## config.mk

```make
export PLATFORM = asap7
export DESIGN_NAME = i2c_bus_framer
export DESIGN_NICKNAME = d
export VERILOG_FILES = /design/src/rtl/i2c_bus_framer.sv
export SDC_FILE = /design/constraint.sdc
export NUM_CORES = 1
export LEC_CHECK = 0
export BUFFER_PORTS_ARGS = -buffer_cell BUFx4_ASAP7_75t_R
export CAP_MARGIN = 20
export CORE_AREA = 1.2 1.2 13.8 14
export CORNER = BC
export DETAILED_ROUTE_END_ITERATION = 10
export DIE_AREA = 0 0 15 15.2
export SYNTH_ARGS = -nofsm -noshare
export SYNTH_HDL_FRONTEND = slang
export SYNTH_SLANG_ARGS = --single-unit
```

## constraint.sdc

```tcl
# times in ps, capacitances in fF
create_clock -name system_clock -period 260 [get_ports system_clock]
set_input_delay 52 -clock system_clock [delete_from_list [all_inputs] [get_ports system_clock]]
set_output_delay 52 -clock system_clock [all_outputs]
set_load 5 [all_outputs]
```

## src/rtl/i2c_bus_framer.sv

```systemverilog
// rtl/i2c_bus_framer.sv - I2C bus condition detector and byte framer (sync, glitch filter, FSM)
module i2c_bus_framer #(
    parameter int SYNC_STAGES = 2,
    parameter int FILTER_LEN  = 3,
    parameter int CNT_W       = 8
) (
    input  logic             system_clock,
    input  logic             reset,
    input  logic             scl_in,
    input  logic             sda_in,
    output logic             start_det,
    output logic             rstart_det,
    output logic             stop_det,
    output logic             bus_busy,
    output logic             byte_valid,
    output logic [7:0]       byte_data,
    output logic             byte_ack,
    output logic             byte_is_addr,
    output logic             rw_bit,
    output logic [CNT_W-1:0] byte_cnt,
    output logic             frame_err
);

    typedef enum logic [1:0] {
        IDLE  = 2'd0,
        SHIFT = 2'd1,
        ACK   = 2'd2
    } state_t;

    localparam logic [3:0]       FILT_LAST = 4'(FILTER_LEN - 1);
    localparam logic [CNT_W-1:0] CNT_MAX   = {CNT_W{1'b1}};

    logic [SYNC_STAGES-1:0] scl_sync, sda_sync;
    logic                   scl_s, sda_s;
    logic [3:0]             scl_fcnt, sda_fcnt;
    logic                   scl_f, sda_f, scl_f_d, sda_f_d;
    logic                   scl_rise, scl_fall, sda_rise, sda_fall;
    logic                   start_cond, stop_cond;

    state_t           state, state_nxt;
    logic [3:0]       bit_cnt, bit_cnt_nxt;
    logic [7:0]       shreg, shreg_nxt;
    logic             addr_pend, addr_pend_nxt;
    logic             start_nxt, rstart_nxt, stop_nxt, valid_nxt, err_nxt;
    logic             busy_nxt, ack_nxt, is_addr_nxt, rw_nxt;
    logic [7:0]       data_nxt;
    logic [CNT_W-1:0] cnt_nxt;

    always_ff @(posedge system_clock or posedge reset) begin
        if (reset) begin
            scl_sync <= '1;
            sda_sync <= '1;
        end else begin
            scl_sync <= {scl_sync[SYNC_STAGES-2:0], scl_in};
            sda_sync <= {sda_sync[SYNC_STAGES-2:0], sda_in};
        end
    end

    assign scl_s = scl_sync[SYNC_STAGES-1];
    assign sda_s = sda_sync[SYNC_STAGES-1];

    // A line flips only after FILTER_LEN consecutive samples disagree with it.
    always_ff @(posedge system_clock or posedge reset) begin
        if (reset) begin
            scl_f    <= 1'b1;
            sda_f    <= 1'b1;
            scl_fcnt <= '0;
            sda_fcnt <= '0;
            scl_f_d  <= 1'b1;
            sda_f_d  <= 1'b1;
        end else begin
            scl_f_d <= scl_f;
            sda_f_d <= sda_f;
            if (scl_s != scl_f) begin
                if (scl_fcnt == FILT_LAST) begin
                    scl_f    <= scl_s;
                    scl_fcnt <= '0;
                end else begin
                    scl_fcnt <= scl_fcnt + 4'd1;
                end
            end else begin
                scl_fcnt <= '0;
            end
            if (sda_s != sda_f) begin
                if (sda_fcnt == FILT_LAST) begin
                    sda_f    <= sda_s;
                    sda_fcnt <= '0;
                end else begin
                    sda_fcnt <= sda_fcnt + 4'd1;
                end
            end else begin
                sda_fcnt <= '0;
            end
        end
    end

    assign scl_rise = scl_f & ~scl_f_d;
    assign scl_fall = ~scl_f & scl_f_d;
    assign sda_rise = sda_f & ~sda_f_d;
    assign sda_fall = ~sda_f & sda_f_d;

    // An SDA edge coinciding with SCL falling is data movement, not a condition.
    assign start_cond = sda_fall & scl_f & ~scl_fall;
    assign stop_cond  = sda_rise & scl_f & ~scl_fall;

    always_comb begin
        state_nxt     = state;
        bit_cnt_nxt   = bit_cnt;
        shreg_nxt     = shreg;
        addr_pend_nxt = addr_pend;
        busy_nxt      = bus_busy;
        data_nxt      = byte_data;
        ack_nxt       = byte_ack;
        is_addr_nxt   = byte_is_addr;
        rw_nxt        = rw_bit;
        cnt_nxt       = byte_cnt;
        start_nxt     = 1'b0;
        rstart_nxt    = 1'b0;
        stop_nxt      = 1'b0;
        valid_nxt     = 1'b0;
        err_nxt       = 1'b0;

        if (stop_cond) begin
            stop_nxt      = 1'b1;
            err_nxt       = (bit_cnt != 4'd0);
            busy_nxt      = 1'b0;
            bit_cnt_nxt   = 4'd0;
            addr_pend_nxt = 1'b0;
            state_nxt     = IDLE;
        end else if (start_cond) begin
            if (state == IDLE) begin
                start_nxt = 1'b1;
            end else begin
                rstart_nxt = 1'b1;
                err_nxt    = (bit_cnt != 4'd0);
            end
            busy_nxt      = 1'b1;
            cnt_nxt       = '0;
            bit_cnt_nxt   = 4'd0;
            addr_pend_nxt = 1'b1;
            state_nxt     = SHIFT;
        end else if (scl_rise) begin
            case (state)
                SHIFT: begin
                    shreg_nxt   = {shreg[6:0], sda_f};
                    bit_cnt_nxt = bit_cnt + 4'd1;
                    if (bit_cnt == 4'd7) begin
                        state_nxt = ACK;
                    end
                end
                ACK: begin
                    ack_nxt     = sda_f;
                    data_nxt    = shreg;
                    valid_nxt   = 1'b1;
                    is_addr_nxt = addr_pend;
                    if (addr_pend) begin
                        rw_nxt        = shreg[0];
                        addr_pend_nxt = 1'b0;
                    end
                    if (byte_cnt != CNT_MAX) begin
                        cnt_nxt = byte_cnt + 1'b1;
                    end
                    bit_cnt_nxt = 4'd0;
                    state_nxt   = SHIFT;
                end
                default: ;
            endcase
        end
    end

    always_ff @(posedge system_clock or posedge reset) begin
        if (reset) begin
            state        <= IDLE;
            bit_cnt      <= 4'd0;
            shreg        <= 8'h00;
            addr_pend    <= 1'b0;
            bus_busy     <= 1'b0;
            byte_data    <= 8'h00;
            byte_ack     <= 1'b1;
            byte_is_addr <= 1'b0;
            rw_bit       <= 1'b0;
            byte_cnt     <= '0;
            start_det    <= 1'b0;
            rstart_det   <= 1'b0;
            stop_det     <= 1'b0;
            byte_valid   <= 1'b0;
            frame_err    <= 1'b0;
        end else begin
            state        <= state_nxt;
            bit_cnt      <= bit_cnt_nxt;
            shreg        <= shreg_nxt;
            addr_pend    <= addr_pend_nxt;
            bus_busy     <= busy_nxt;
            byte_data    <= data_nxt;
            byte_ack     <= ack_nxt;
            byte_is_addr <= is_addr_nxt;
            rw_bit       <= rw_nxt;
            byte_cnt     <= cnt_nxt;
            start_det    <= start_nxt;
            rstart_det   <= rstart_nxt;
            stop_det     <= stop_nxt;
            byte_valid   <= valid_nxt;
            frame_err    <= err_nxt;
        end
    end

endmodule

```

==> run_results.csv, run 1 <==
group,metric,value,unit
status,status,"finished, final reports clean",
drt,antenna_violation_net_count_after_detailed_routing,0,
min_path,hold_path.class,"input port to flip-flop",
floorplan,core_area,156,µm²
worst_setup_path,r2r-start,"scl_f$_DFFE_PP1P_",
cells_and_area,fillCellCount,741,
clock_tree,post_cts_resized,0,
pwr,p_leak,21.7,nW
logic_synthesis,syn_inst,247,
clock_tree,cts_tree,"built",
floorplan,starting_density,24.7,%
placed_design,gp_routability_congestion,0.516,
cells_and_area,design.final.nets,338,
drt,drcViolationCount,0,
logic_synthesis,synth_sequential_area_ratio,55.1,%
global_route,grt_start_max_net_pins,28,
global_route,globalRoute.totalOverflow,0,
sta,count_of_pins_over_their_slew_limit,0,
min_path,worstHoldEndpoint,"sda_sync[0]$_DFF_PP1_",
sta,timing.fmax,4640,MHz
sta,period_utilization,82.9,%
global_route,track_usage,3.51,%
cells_and_area,seqCellArea,21.2,µm²
sta,fin_crit,215,ps
sta,fin_tns_setup,0,ps
clock_tree,clock_sinks,56,
worst_setup_path,reg2reg_setup_slack,45,ps
global_route,first_global_vias,2287,
pwr,powerDensity,20700,nW/µm²
pwr,comb_power_share,35.9,%
logic_synthesis,dominantRegCellSynth,"DFFASRHQNx1",
floorplan,floorplan.die.width,15,µm
drt,detailed_router_iteration_count_before_antenna_repair,2,
placed_design,detailedPlacementHpwl,479,µm
sta,grt_setup_unrepaired,"no",
cells_and_area,area_growth_synth_to_finish,21.8,%
logic_synthesis,postSynth.asyncResetShare,100,%
clock_tree,cts_hold_repair.buffers,0,
worst_setup_path,r2r_cells,5,
worst_setup_path,cp.required,293,ps
sta,slew-limit-headroom,68.5,%
logic_synthesis,synthesis.area,38.5,µm²
clock_tree,max-clock-path-buffers,2,
cells_and_area,insertedDiodeCount,0,
sta,maximum_clock_skew_at_final_layout,3.81,ps
worst_setup_path,critPathLaunchType,"flip-flop",
logic_synthesis,synthDistinctLibCells,33,
clock_tree,clk_transition_reported_paths,23,ps
placed_design,port_buffer_cells,28,
clock_tree,tritoncts.num_buffers,5,
floorplan,pin_count,29,
worst_setup_path,timing.setup.critical_path_class,"flip-flop to flip-flop",
global_route,grt_first_pass_wirelength,1060,µm
min_path,min_from,"sda_in",
min_path,hold_path_depth,1,
pwr,power_switching_share,40.2,%
sta,timing.hold.ws,8.04,ps
pwr,power_report.internal_total,0.000580,W
sta,timing_worst_slew_pin_value,101,ps
drt,per_cell_routed_wire_length,1.46,µm
cells_and_area,post_route_cells_drive_above_1_share,26.3,%
floorplan,die-area,228,µm²
floorplan,std_cell_rows,46,
worst_setup_path,critPathCaptureType,"flip-flop",
clock_tree,cts_root_buf,"BUFx4",
logic_synthesis,synthesized_flop_and_latch_total,56,
pwr,share_clk_of_total_power,18.8,%
sta,finalSetupViolCount,0,
drt,vias_per_instance,5.54,
logic_synthesis,ys_warnings,1,
sta,hold_viol_final,0,
pwr,power_frac_seq,45.2,%
pwr,worst_ir_drop_vdd,4160,µV
flow_run,drv.max_cap_violation_count,0,
cells_and_area,multi_input_area,14.3,µm²
worst_setup_path,worst_ep_arrival_time,248,ps
floorplan,chipHeight,15.2,µm
logic_synthesis,synth.avg_cell_area,0.156,µm²
drt,first_iter_violations,63,
worst_setup_path,cp_max_fo,10,
worst_setup_path,regToRegEndpoint,"bit_cnt[1]$_DFFE_PP0P_",
drt,vias,2365,
drt,routed_wire_length,625,µm
clock_tree,clkLatencyLatePin,45,ps
pwr,p_switching,0.000391,W
clock_tree,htreeDepth,2,
clock_tree,cts_setup_buffers,0,
## kinds of logic after synthesis
kind of cell	Yosys count	synth area share, %
xor+xnor	7	2.92
flops	56	55.1
compound gates	56	16.2
other cells	1	0.114
buf+inv	53	7.61
simple gates	74	18.1
## state kept, by name, indices dropped and copies added, names as in the netlist
signal        count
sda_f_d           1
scl_fcnt          4
sda_sync          2
bus_busy          1
sda_fcnt          4
start_det         1
byte_valid        1
scl_f_d           1
frame_err         1
byte_is_addr      1
stop_det          1
rstart_det        1
shreg             8
byte_data         8
bit_cnt           4
rw_bit            1
sda_f             1
byte_cnt          8
scl_sync          2
addr_pend         1
scl_f             1
state             2
byte_ack          1
## worst max-delay path by stage
| stage | from | to | slack [ps] | depth (start not counted) |
|---|---|---|---|---|
| finish | scl_f$_DFFE_PP1P_ | bit_cnt[1]$_DFFE_PP0P_ | 45 | 5 |
| CTS | scl_f$_DFFE_PP1P_ | bit_cnt[1]$_DFFE_PP0P_ | 44 | 5 |
| global route | scl_f$_DFFE_PP1P_ | bit_cnt[1]$_DFFE_PP0P_ | 37 | 5 |
| detailed placement | scl_f$_DFFE_PP1P_ | bit_cnt[1]$_DFFE_PP0P_ | 46 | 5 |
| floorplan | reset | byte_ack$_DFFE_PP1P_ | 50 | 1 |
| global placement | scl_f$_DFFE_PP1P_ | bit_cnt[1]$_DFFE_PP0P_ | 50 | 5 |
## through the flow
step,std cells,util [%],setup WS [ps],power [W],instance area (µm²)
floorplan,302,-,50.2,0.000759,40.9
global placement,419,29.6,50.3,0.000795,46.0
detailed placement,419,29.6,45.8,0.000798,46.0
CTS,427,30.1,43.6,0.000977,46.9
global route,427,30.1,37.3,0.00101,46.9
finish,427,30.1,44.5,0.000970,46.9
## cell usage after synthesis (4+ instances only)
library cell / count / area share (%)
DFFASRHQNx1: 56 / 55
INVx1: 44 / 5.0
NAND2x1: 19 / 4.3
AND3x1: 17 / 3.9
OA21x2: 17 / 4.5
OR3x1: 12 / 2.7
AOI21x1: 10 / 3.0
AO21x1: 9 / 2.0
AND2x2: 8 / 1.8
OA211x2: 7 / 2.1
OAI21x1: 6 / 1.8
BUFx6f: 4 / 1.5
NOR2x1: 4 / 0.91
XOR2x2: 4 / 1.7
## final cells by class
| type | instances | area share [%] |
|---|---|---|
| sequential | 56 | 45.3 |
| clock inverter | 2 | 0.342 |
| tap | 92 | 5.72 |
| tie | 56 | 5.22 |
| timing repair buffer | 31 | 6.78 |
| inverter | 47 | 4.60 |
| multi-input combinational | 137 | 30.5 |
| clock buffer | 6 | 1.59 |
## cells in the final DEF, fill, tap and decap left out
master       synthesis  routed
AOI21x1             10      10
AO32x1               1       1
OA21x2              17      17
NOR3x1               3       3
XNOR2x2              3       3
OR3x1               12      12
TIEHIx1              1      56
AOI211x1             1       1
AND2x2               8       8
AO21x2               1       1
BUFx12               0       1
AND3x1              17      17
NAND2x2              1       1
AO21x1               9       9
BUFx3                1       2
INVx2                2       3
BUFx4                0      33
INVx3                0       1
OR2x2                1       1
NAND2x1             19      19
BUFx6f               4       1
OR3x2                1       1
OAI21x1              6       6
AO22x1               3       3
OR5x1                2       2
OR4x1                2       2
DFFASRHQNx1         56      56
INVx5                1       1
NOR2x1               4       4
INVx4                0       1
AO211x2              1       1
OA211x2              7       7
INVx1               44      43
NOR2x2               1       1
XOR2x2               4       4
AND4x1               3       3
## layer usage
| metal | track usage, % | wire length (µm) |
|---|---|---|
| M3 | 7.52 | 332 |
| M5 | 0.976 | 16 |
| M6 | 0 | 0 |
| M7 | 0 | 0 |
| M4 | 1.10 | 32 |
| M2 | 7.42 | 244 |
## power by group through the flow
| stage | sequential, W | clock [W] | combinational [W] |
|---|---|---|---|
| 4_1_cts | 0.000440 | 0.000186 | 0.000351 |
| 3_3_place_gp | 0.000447 | 0 | 0.000349 |
| 2_1_floorplan | 0.000422 | 0 | 0.000337 |
| 6_report | 0.000439 | 0.000183 | 0.000349 |
| 3_5_place_dp | 0.000448 | 0 | 0.000350 |
| 5_1_grt | 0.000446 | 0.000194 | 0.000368 |
## critical path, stage by stage (launching register included)
cell and delay (ps):
DFFASRHQNx1 75, INVx5 13, AND4x1 46, NAND2x2 27, OA211x2 32, AOI21x1 9
(Power assumes the default switching activity.)
==> inputs of run 2 (changes only) <==
==> constraint.sdc (replaced) <==
# times in ps, capacitances in fF
create_clock -name system_clock -period 190 [get_ports system_clock]
set_input_delay 38 -clock system_clock [delete_from_list [all_inputs] [get_ports system_clock]]
set_output_delay 38 -clock system_clock [all_outputs]
set_load 5 [all_outputs]
==> run_results.csv, run 2 (synthesized netlist as in run 1, its figures left out) <==
group,metric,value,unit
worst_setup_path,crit_path_cell_trace,"INVx5 > AND3x1 > OR3x2 > INVx2 > BUFx3 > NAND2x1 > OA21x2",
clock_tree,cts_hold_repair.buffers,2,
clock_tree,tritoncts.num_buffers,5,
drt,per_cell_routed_wire_length,1.43,µm
cells_and_area,insertedDiodeCount,0,
global_route,track_usage,3.59,%
floorplan,core_area,156,µm²
drt,drcViolationCount,0,
pwr,p_leak,23.4,nW
sta,grt_setup_unrepaired,"no",
sta,finalSetupViolCount,0,
sta,timing_worst_slew_pin_value,89.8,ps
worst_setup_path,worst_ep_arrival_time,217,ps
clock_tree,clkLatencyLatePin,45,ps
worst_setup_path,critPathCaptureType,"flip-flop",
min_path,hold_path.class,"input port to flip-flop",
pwr,worst_ir_drop_vdd,5280,µV
sta,hold_viol_final,0,
cells_and_area,design.final.nets,356,
status,status,"finished, final reports clean",
clock_tree,cts_root_buf,"BUFx4",
drt,wl_m3,327,µm
cells_and_area,reg_top3,"byte_cnt x8, byte_data x8, shreg x8",
clock_tree,clock_sinks,56,
floorplan,floorplan.die.width,15,µm
cells_and_area,area_growth_synth_to_finish,25.9,%
sta,count_of_pins_over_their_slew_limit,0,
clock_tree,clk_transition_reported_paths,23,ps
clock_tree,cts_tree,"built",
drt,routed_wire_length,638,µm
pwr,powerDensity,28300,nW/µm²
sta,fin_crit,184,ps
drt,drt-m2-wl,262,µm
global_route,grt_start_max_net_pins,25,
worst_setup_path,cp_max_fo,10,
drt,antenna_violation_net_count_after_detailed_routing,0,
worst_setup_path,timing.setup.critical_path_class,"flip-flop to flip-flop",
placed_design,port_buffer_cells,28,
sta,maximum_clock_skew_at_final_layout,3.23,ps
worst_setup_path,cp.required,223,ps
placed_design,gp_routability_congestion,0.517,
global_route,first_global_vias,2349,
drt,first_iter_violations,69,
drt,vias_per_instance,5.51,
worst_setup_path,cp_slowest_cell,"DFFASRHQNx1",
drt,vias,2450,
clock_tree,htreeDepth,2,
worst_setup_path,critPathLaunchType,"flip-flop",
floorplan,die-area,228,µm²
floorplan,pin_count,29,
floorplan,starting_density,24.7,%
floorplan,std_cell_rows,46,
placed_design,detailedPlacementHpwl,498,µm
drt,m4RoutedLength,33,µm
clock_tree,cts_setup_buffers,0,
sta,timing.fmax,5450,MHz
cells_and_area,post_route_cells_drive_above_1_share,30.0,%
sta,period_utilization,96.6,%
clock_tree,max-clock-path-buffers,2,
floorplan,chipHeight,15.2,µm
cells_and_area,top_library_cells_by_usage_in_the_layout_fill_and_taps_aside,"DFFASRHQNx1, TIEHIx1, INVx1",
global_route,globalRoute.totalOverflow,0,
flow_run,drv.max_cap_violation_count,0,
sta,slew-limit-headroom,71.9,%
global_route,grt_first_pass_wirelength,1100,µm
placed_design,dp_slack,9.75,ps
drt,detailed_router_iteration_count_before_antenna_repair,2,
clock_tree,post_cts_resized,0,
sta,fin_tns_setup,0,ps
sta,setup_slack,6.48,ps
worst_setup_path,slowest_delay,65,ps
## run 2: per-layer routing
| metal | GRT usage, % | vias up | part of all wire, % |
|---|---|---|---|
| M5 | 0.922 | 0 | 2.4 |
| M4 | 1.21 | 24 | 5.2 |
| M6 | 0 | 0 | 0 |
| M2 | 7.82 | 1378 | 41 |
| M7 | 0 | - | 0 |
| M1 | - | 959 | - |
| M3 | 7.46 | 89 | 51 |
## run 2: layout make-up
class | count | area (µm²)
Fill cell | 689 | 107
Sequential cell | 56 | 21.2
Multi-Input combinational cell | 137 | 14.3
Timing Repair Buffer | 49 | 4.78
Tap cell | 92 | 2.68
Tie cell | 56 | 2.45
Inverter | 47 | 2.16
Clock buffer | 6 | 0.685
Clock inverter | 2 | 0.175
## run 2: per-stage QoR
step	util, %	instance area (µm²)	hold WS (ps)	cells	total power [W]
CTS	31.1	48.5	5.04	445	0.00138
detailed placement	30.5	47.5	31.2	435	0.00114
floorplan	-	40.9	28.0	302	0.00104
global placement	30.5	47.5	31.1	435	0.00114
global route	31.1	48.5	3.13	445	0.00142
finish	31.1	48.5	5.36	445	0.00137
## run 2: power breakdown
| group | total [W] | switching (W) | leakage, nW | internal [W] |
|---|---|---|---|---|
| clock network | 0.000237 | 0.000143 | 0.663 | 0.0000942 |
| logic | 0.000543 | 0.000283 | 16.7 | 0.000261 |
| registers | 0.000590 | 0.000120 | 6.02 | 0.000470 |
| total | 0.00137 | 0.000545 | 23.4 | 0.000825 |
## run 2: final timing paths
check	cells after the start	end	startpoint	slack, ps
worst max-delay path	7	byte_data[5]$_DFFE_PP0P_	scl_f$_DFFE_PP1P_	6
worst min-delay path	2	scl_sync[0]$_DFF_PP1_	scl_in	5
worst max register to register	7	byte_data[5]$_DFFE_PP0P_	scl_f$_DFFE_PP1P_	6
worst min register to register	1	scl_sync[1]$_DFF_PP1_	scl_sync[0]$_DFF_PP1_	31
max in group asynchronous	3	byte_cnt[2]$_DFFE_PP0P_	reset	120
min in group asynchronous	2	sda_fcnt[3]$_DFF_PP0_	reset	13
## run 2: critical path: cells and delay by family (launching register included)
| kind | cells | cell delay [ps] |
|---|---|---|
| flip-flops | 1 | 65 |
| AND/OR/NAND/NOR | 3 | 50 |
| buffers and inverters | 3 | 38 |
| AO/OA/AOI/OAI | 1 | 17 |
==> inputs of run 3 (changes only) <==
--- a/config.mk
+++ b/config.mk
@@ -7,10 +7,11 @@
 export LEC_CHECK = 0
 export BUFFER_PORTS_ARGS = -buffer_cell BUFx4_ASAP7_75t_R
 export CAP_MARGIN = 20
-export CORE_AREA = 1.2 1.2 13.8 14
+export CORE_AREA = 1.2 1.2 10.1 10.3
 export CORNER = BC
 export DETAILED_ROUTE_END_ITERATION = 10
-export DIE_AREA = 0 0 15 15.2
+export DIE_AREA = 0 0 11.3 11.5
+export PLACE_DENSITY = 0.73
 export SYNTH_ARGS = -nofsm -noshare
 export SYNTH_HDL_FRONTEND = slang
 export SYNTH_SLANG_ARGS = --single-unit
==> run_results.csv, run 3 (synthesized netlist as in run 1, its figures left out) <==
group,metric,value,unit
status,status,"finished, final reports clean",
clock_tree,htreeDepth,2,
clock_tree,tritoncts.num_buffers,5,
placed_design,gp_routability_congestion,0.546,
floorplan,core_area,78.9,µm²
worst_setup_path,critPathCaptureType,"flip-flop",
sta,period_utilization,95.8,%
drt,wl_m3,306,µm
pwr,power_switching_share,41.4,%
sta,fin_tns_setup,0,ps
pwr,p_leak,24.2,nW
sta,fin_crit,182,ps
pwr,power_frac_seq,43.9,%
drt,drt-m2-wl,234,µm
drt,m4RoutedLength,44,µm
clock_tree,clock_sinks,56,
pwr,comb_power_share,41.3,%
sta,timing_worst_slew_pin_value,90.5,ps
floorplan,std_cell_rows,33,
sta,count_of_pins_over_their_slew_limit,0,
sta,timing.hold.ws,4.46,ps
worst_setup_path,reg2reg_setup_slack,8,ps
drt,antenna_violation_net_count_after_detailed_routing,0,
worst_setup_path,critical-path-top-cell-by-count,"INVx2",
floorplan,chipHeight,11.5,µm
floorplan,floorplan.die.width,11.3,µm
global_route,globalRoute.totalOverflow,0,
flow_run,drv.max_cap_violation_count,0,
drt,first_iter_violations,71,
cells_and_area,design.final.nets,362,
sta,timing.fmax,5500,MHz
global_route,track_usage,6.02,%
floorplan,die-area,130,µm²
worst_setup_path,worst_ep_arrival_time,215,ps
clock_tree,max-clock-path-buffers,2,
cells_and_area,area_growth_synth_to_finish,24.8,%
pwr,p_switching,0.000553,W
cells_and_area,post_route_cells_drive_above_1_share,31.2,%
placed_design,port_buffer_cells,28,
drt,vias,2481,
sta,finalSetupViolCount,0,
cells_and_area,top_library_cells_by_usage_in_the_layout_fill_and_taps_aside,"DFFASRHQNx1, TIEHIx1, INVx1",
worst_setup_path,crit_path_cell_trace,"INVx2 > AO211x2 > OR3x2 > INVx2 > BUFx3 > NAND2x1 > OA21x2",
drt,detailed_router_iteration_count_before_antenna_repair,4,
worst_setup_path,slowest_delay,64,ps
drt,top_layer_used,"M5",
worst_setup_path,critPathLaunchType,"flip-flop",
drt,routed_wire_length,603,µm
floorplan,starting_density,48.8,%
pwr,worst_ir_drop_vdd,8230,µV
clock_tree,clkLatencyLatePin,44,ps
pwr,powerDensity,27800,nW/µm²
placed_design,detailedPlacementHpwl,470,µm
sta,slew-limit-headroom,71.7,%
sta,grt_setup_unrepaired,"no",
global_route,grt_start_max_net_pins,26,
worst_setup_path,cp_max_fo,10,
min_path,hold_path.class,"input port to flip-flop",
global_route,first_global_vias,2327,
cells_and_area,insertedDiodeCount,0,
worst_setup_path,cp_slowest_cell,"DFFASRHQNx1",
cells_and_area,reg_top3,"byte_cnt x8, byte_data x8, shreg x8",
worst_setup_path,timing.setup.critical_path_class,"flip-flop to flip-flop",
drt,per_cell_routed_wire_length,1.42,µm
clock_tree,cts_root_buf,"BUFx2",
pwr,share_clk_of_total_power,14.7,%
worst_setup_path,cp.required,223,ps
floorplan,pin_count,29,
global_route,grt_first_pass_wirelength,1040,µm
drt,vias_per_instance,5.84,
clock_tree,cts_tree,"built",
pwr,power_report.internal_total,0.000783,W
drt,drcViolationCount,0,
clock_tree,clk_transition_reported_paths,38,ps
sta,maximum_clock_skew_at_final_layout,4.63,ps
sta,hold_viol_final,0,
## run 3: cell types whose count changed in the layout (fill, tap and decap cells not counted), sizes merged
cell / previous run / this run
BUF: 55 / 60
INV: 49 / 50
## run 3: what timing repair did
item | 4_1_cts | 5_1_grt
endpoints found under the hold margin | 2 | 0
endpoints found under the setup margin | 0 | 9
gates resized for setup | 0 | 2
hold buffers | 2 | 0
setup buffers | 0 | 6
## run 3: final cells by class
type	count	area (µm²)
inverter	47	2.16
clock buffer	5	0.365
sequential	56	21.2
tie	56	2.45
clock inverter	3	0.262
timing repair buffer	55	5.37
multi-input combinational	137	14.3
fill	414	30.9
tap	66	1.92
## run 3: metal layers
| metal | global-route usage (%) | vias up |
|---|---|---|
| M7 | 0 | - |
| M6 | 0 | 0 |
| M5 | 1.85 | 0 |
| M4 | 1.82 | 22 |
| M3 | 12.3 | 99 |
| M2 | 13.5 | 1389 |
| M1 | - | 971 |
## run 3: worst max-delay path: cells and delay by family (launching register included)
family	cells	cell delay [ps]
flops	1	64
compound gates	2	42
buf+inv	3	39
simple gates	2	26
## run 3: final timing paths
check	cells after the start	to	start
min in group asynchronous	2	sda_fcnt[2]$_DFF_PP0_	reset
max reg2reg	7	byte_data[0]$_DFFE_PP0P_	sda_f$_DFFE_PP1P_
max	7	byte_data[0]$_DFFE_PP0P_	sda_f$_DFFE_PP1P_
max in group asynchronous	3	byte_data[5]$_DFFE_PP0P_	reset
min	2	sda_sync[0]$_DFF_PP1_	sda_in
min reg2reg	1	sda_sync[1]$_DFF_PP1_	sda_sync[0]$_DFF_PP1_
## run 3: through the flow
| stage | worst slack [ps] | instances | util, % | instance area (µm²) | power [W] |
|---|---|---|---|---|---|
| after floorplan | 7.77 | 302 | - | 40.9 | 0.00104 |
| after global placement | 12.6 | 409 | 59.2 | 46.7 | 0.00114 |
| after detailed placement | 8.28 | 409 | 59.2 | 46.7 | 0.00115 |
| after CTS | 0.713 | 419 | 60.2 | 47.5 | 0.00134 |
| after global routing | 1.25 | 425 | 60.9 | 48.1 | 0.00139 |
| final | 8.02 | 425 | 60.9 | 48.1 | 0.00134 |
## run 3: power groups by stage
stage	combinational, W	clock (W)	sequential [W]
finish	0.000552	0.000196	0.000587
global route	0.000579	0.000214	0.000596
CTS	0.000549	0.000202	0.000588
detailed placement	0.000546	0	0.000599
global placement	0.000542	0	0.000598
floorplan	0.000461	0	0.000577
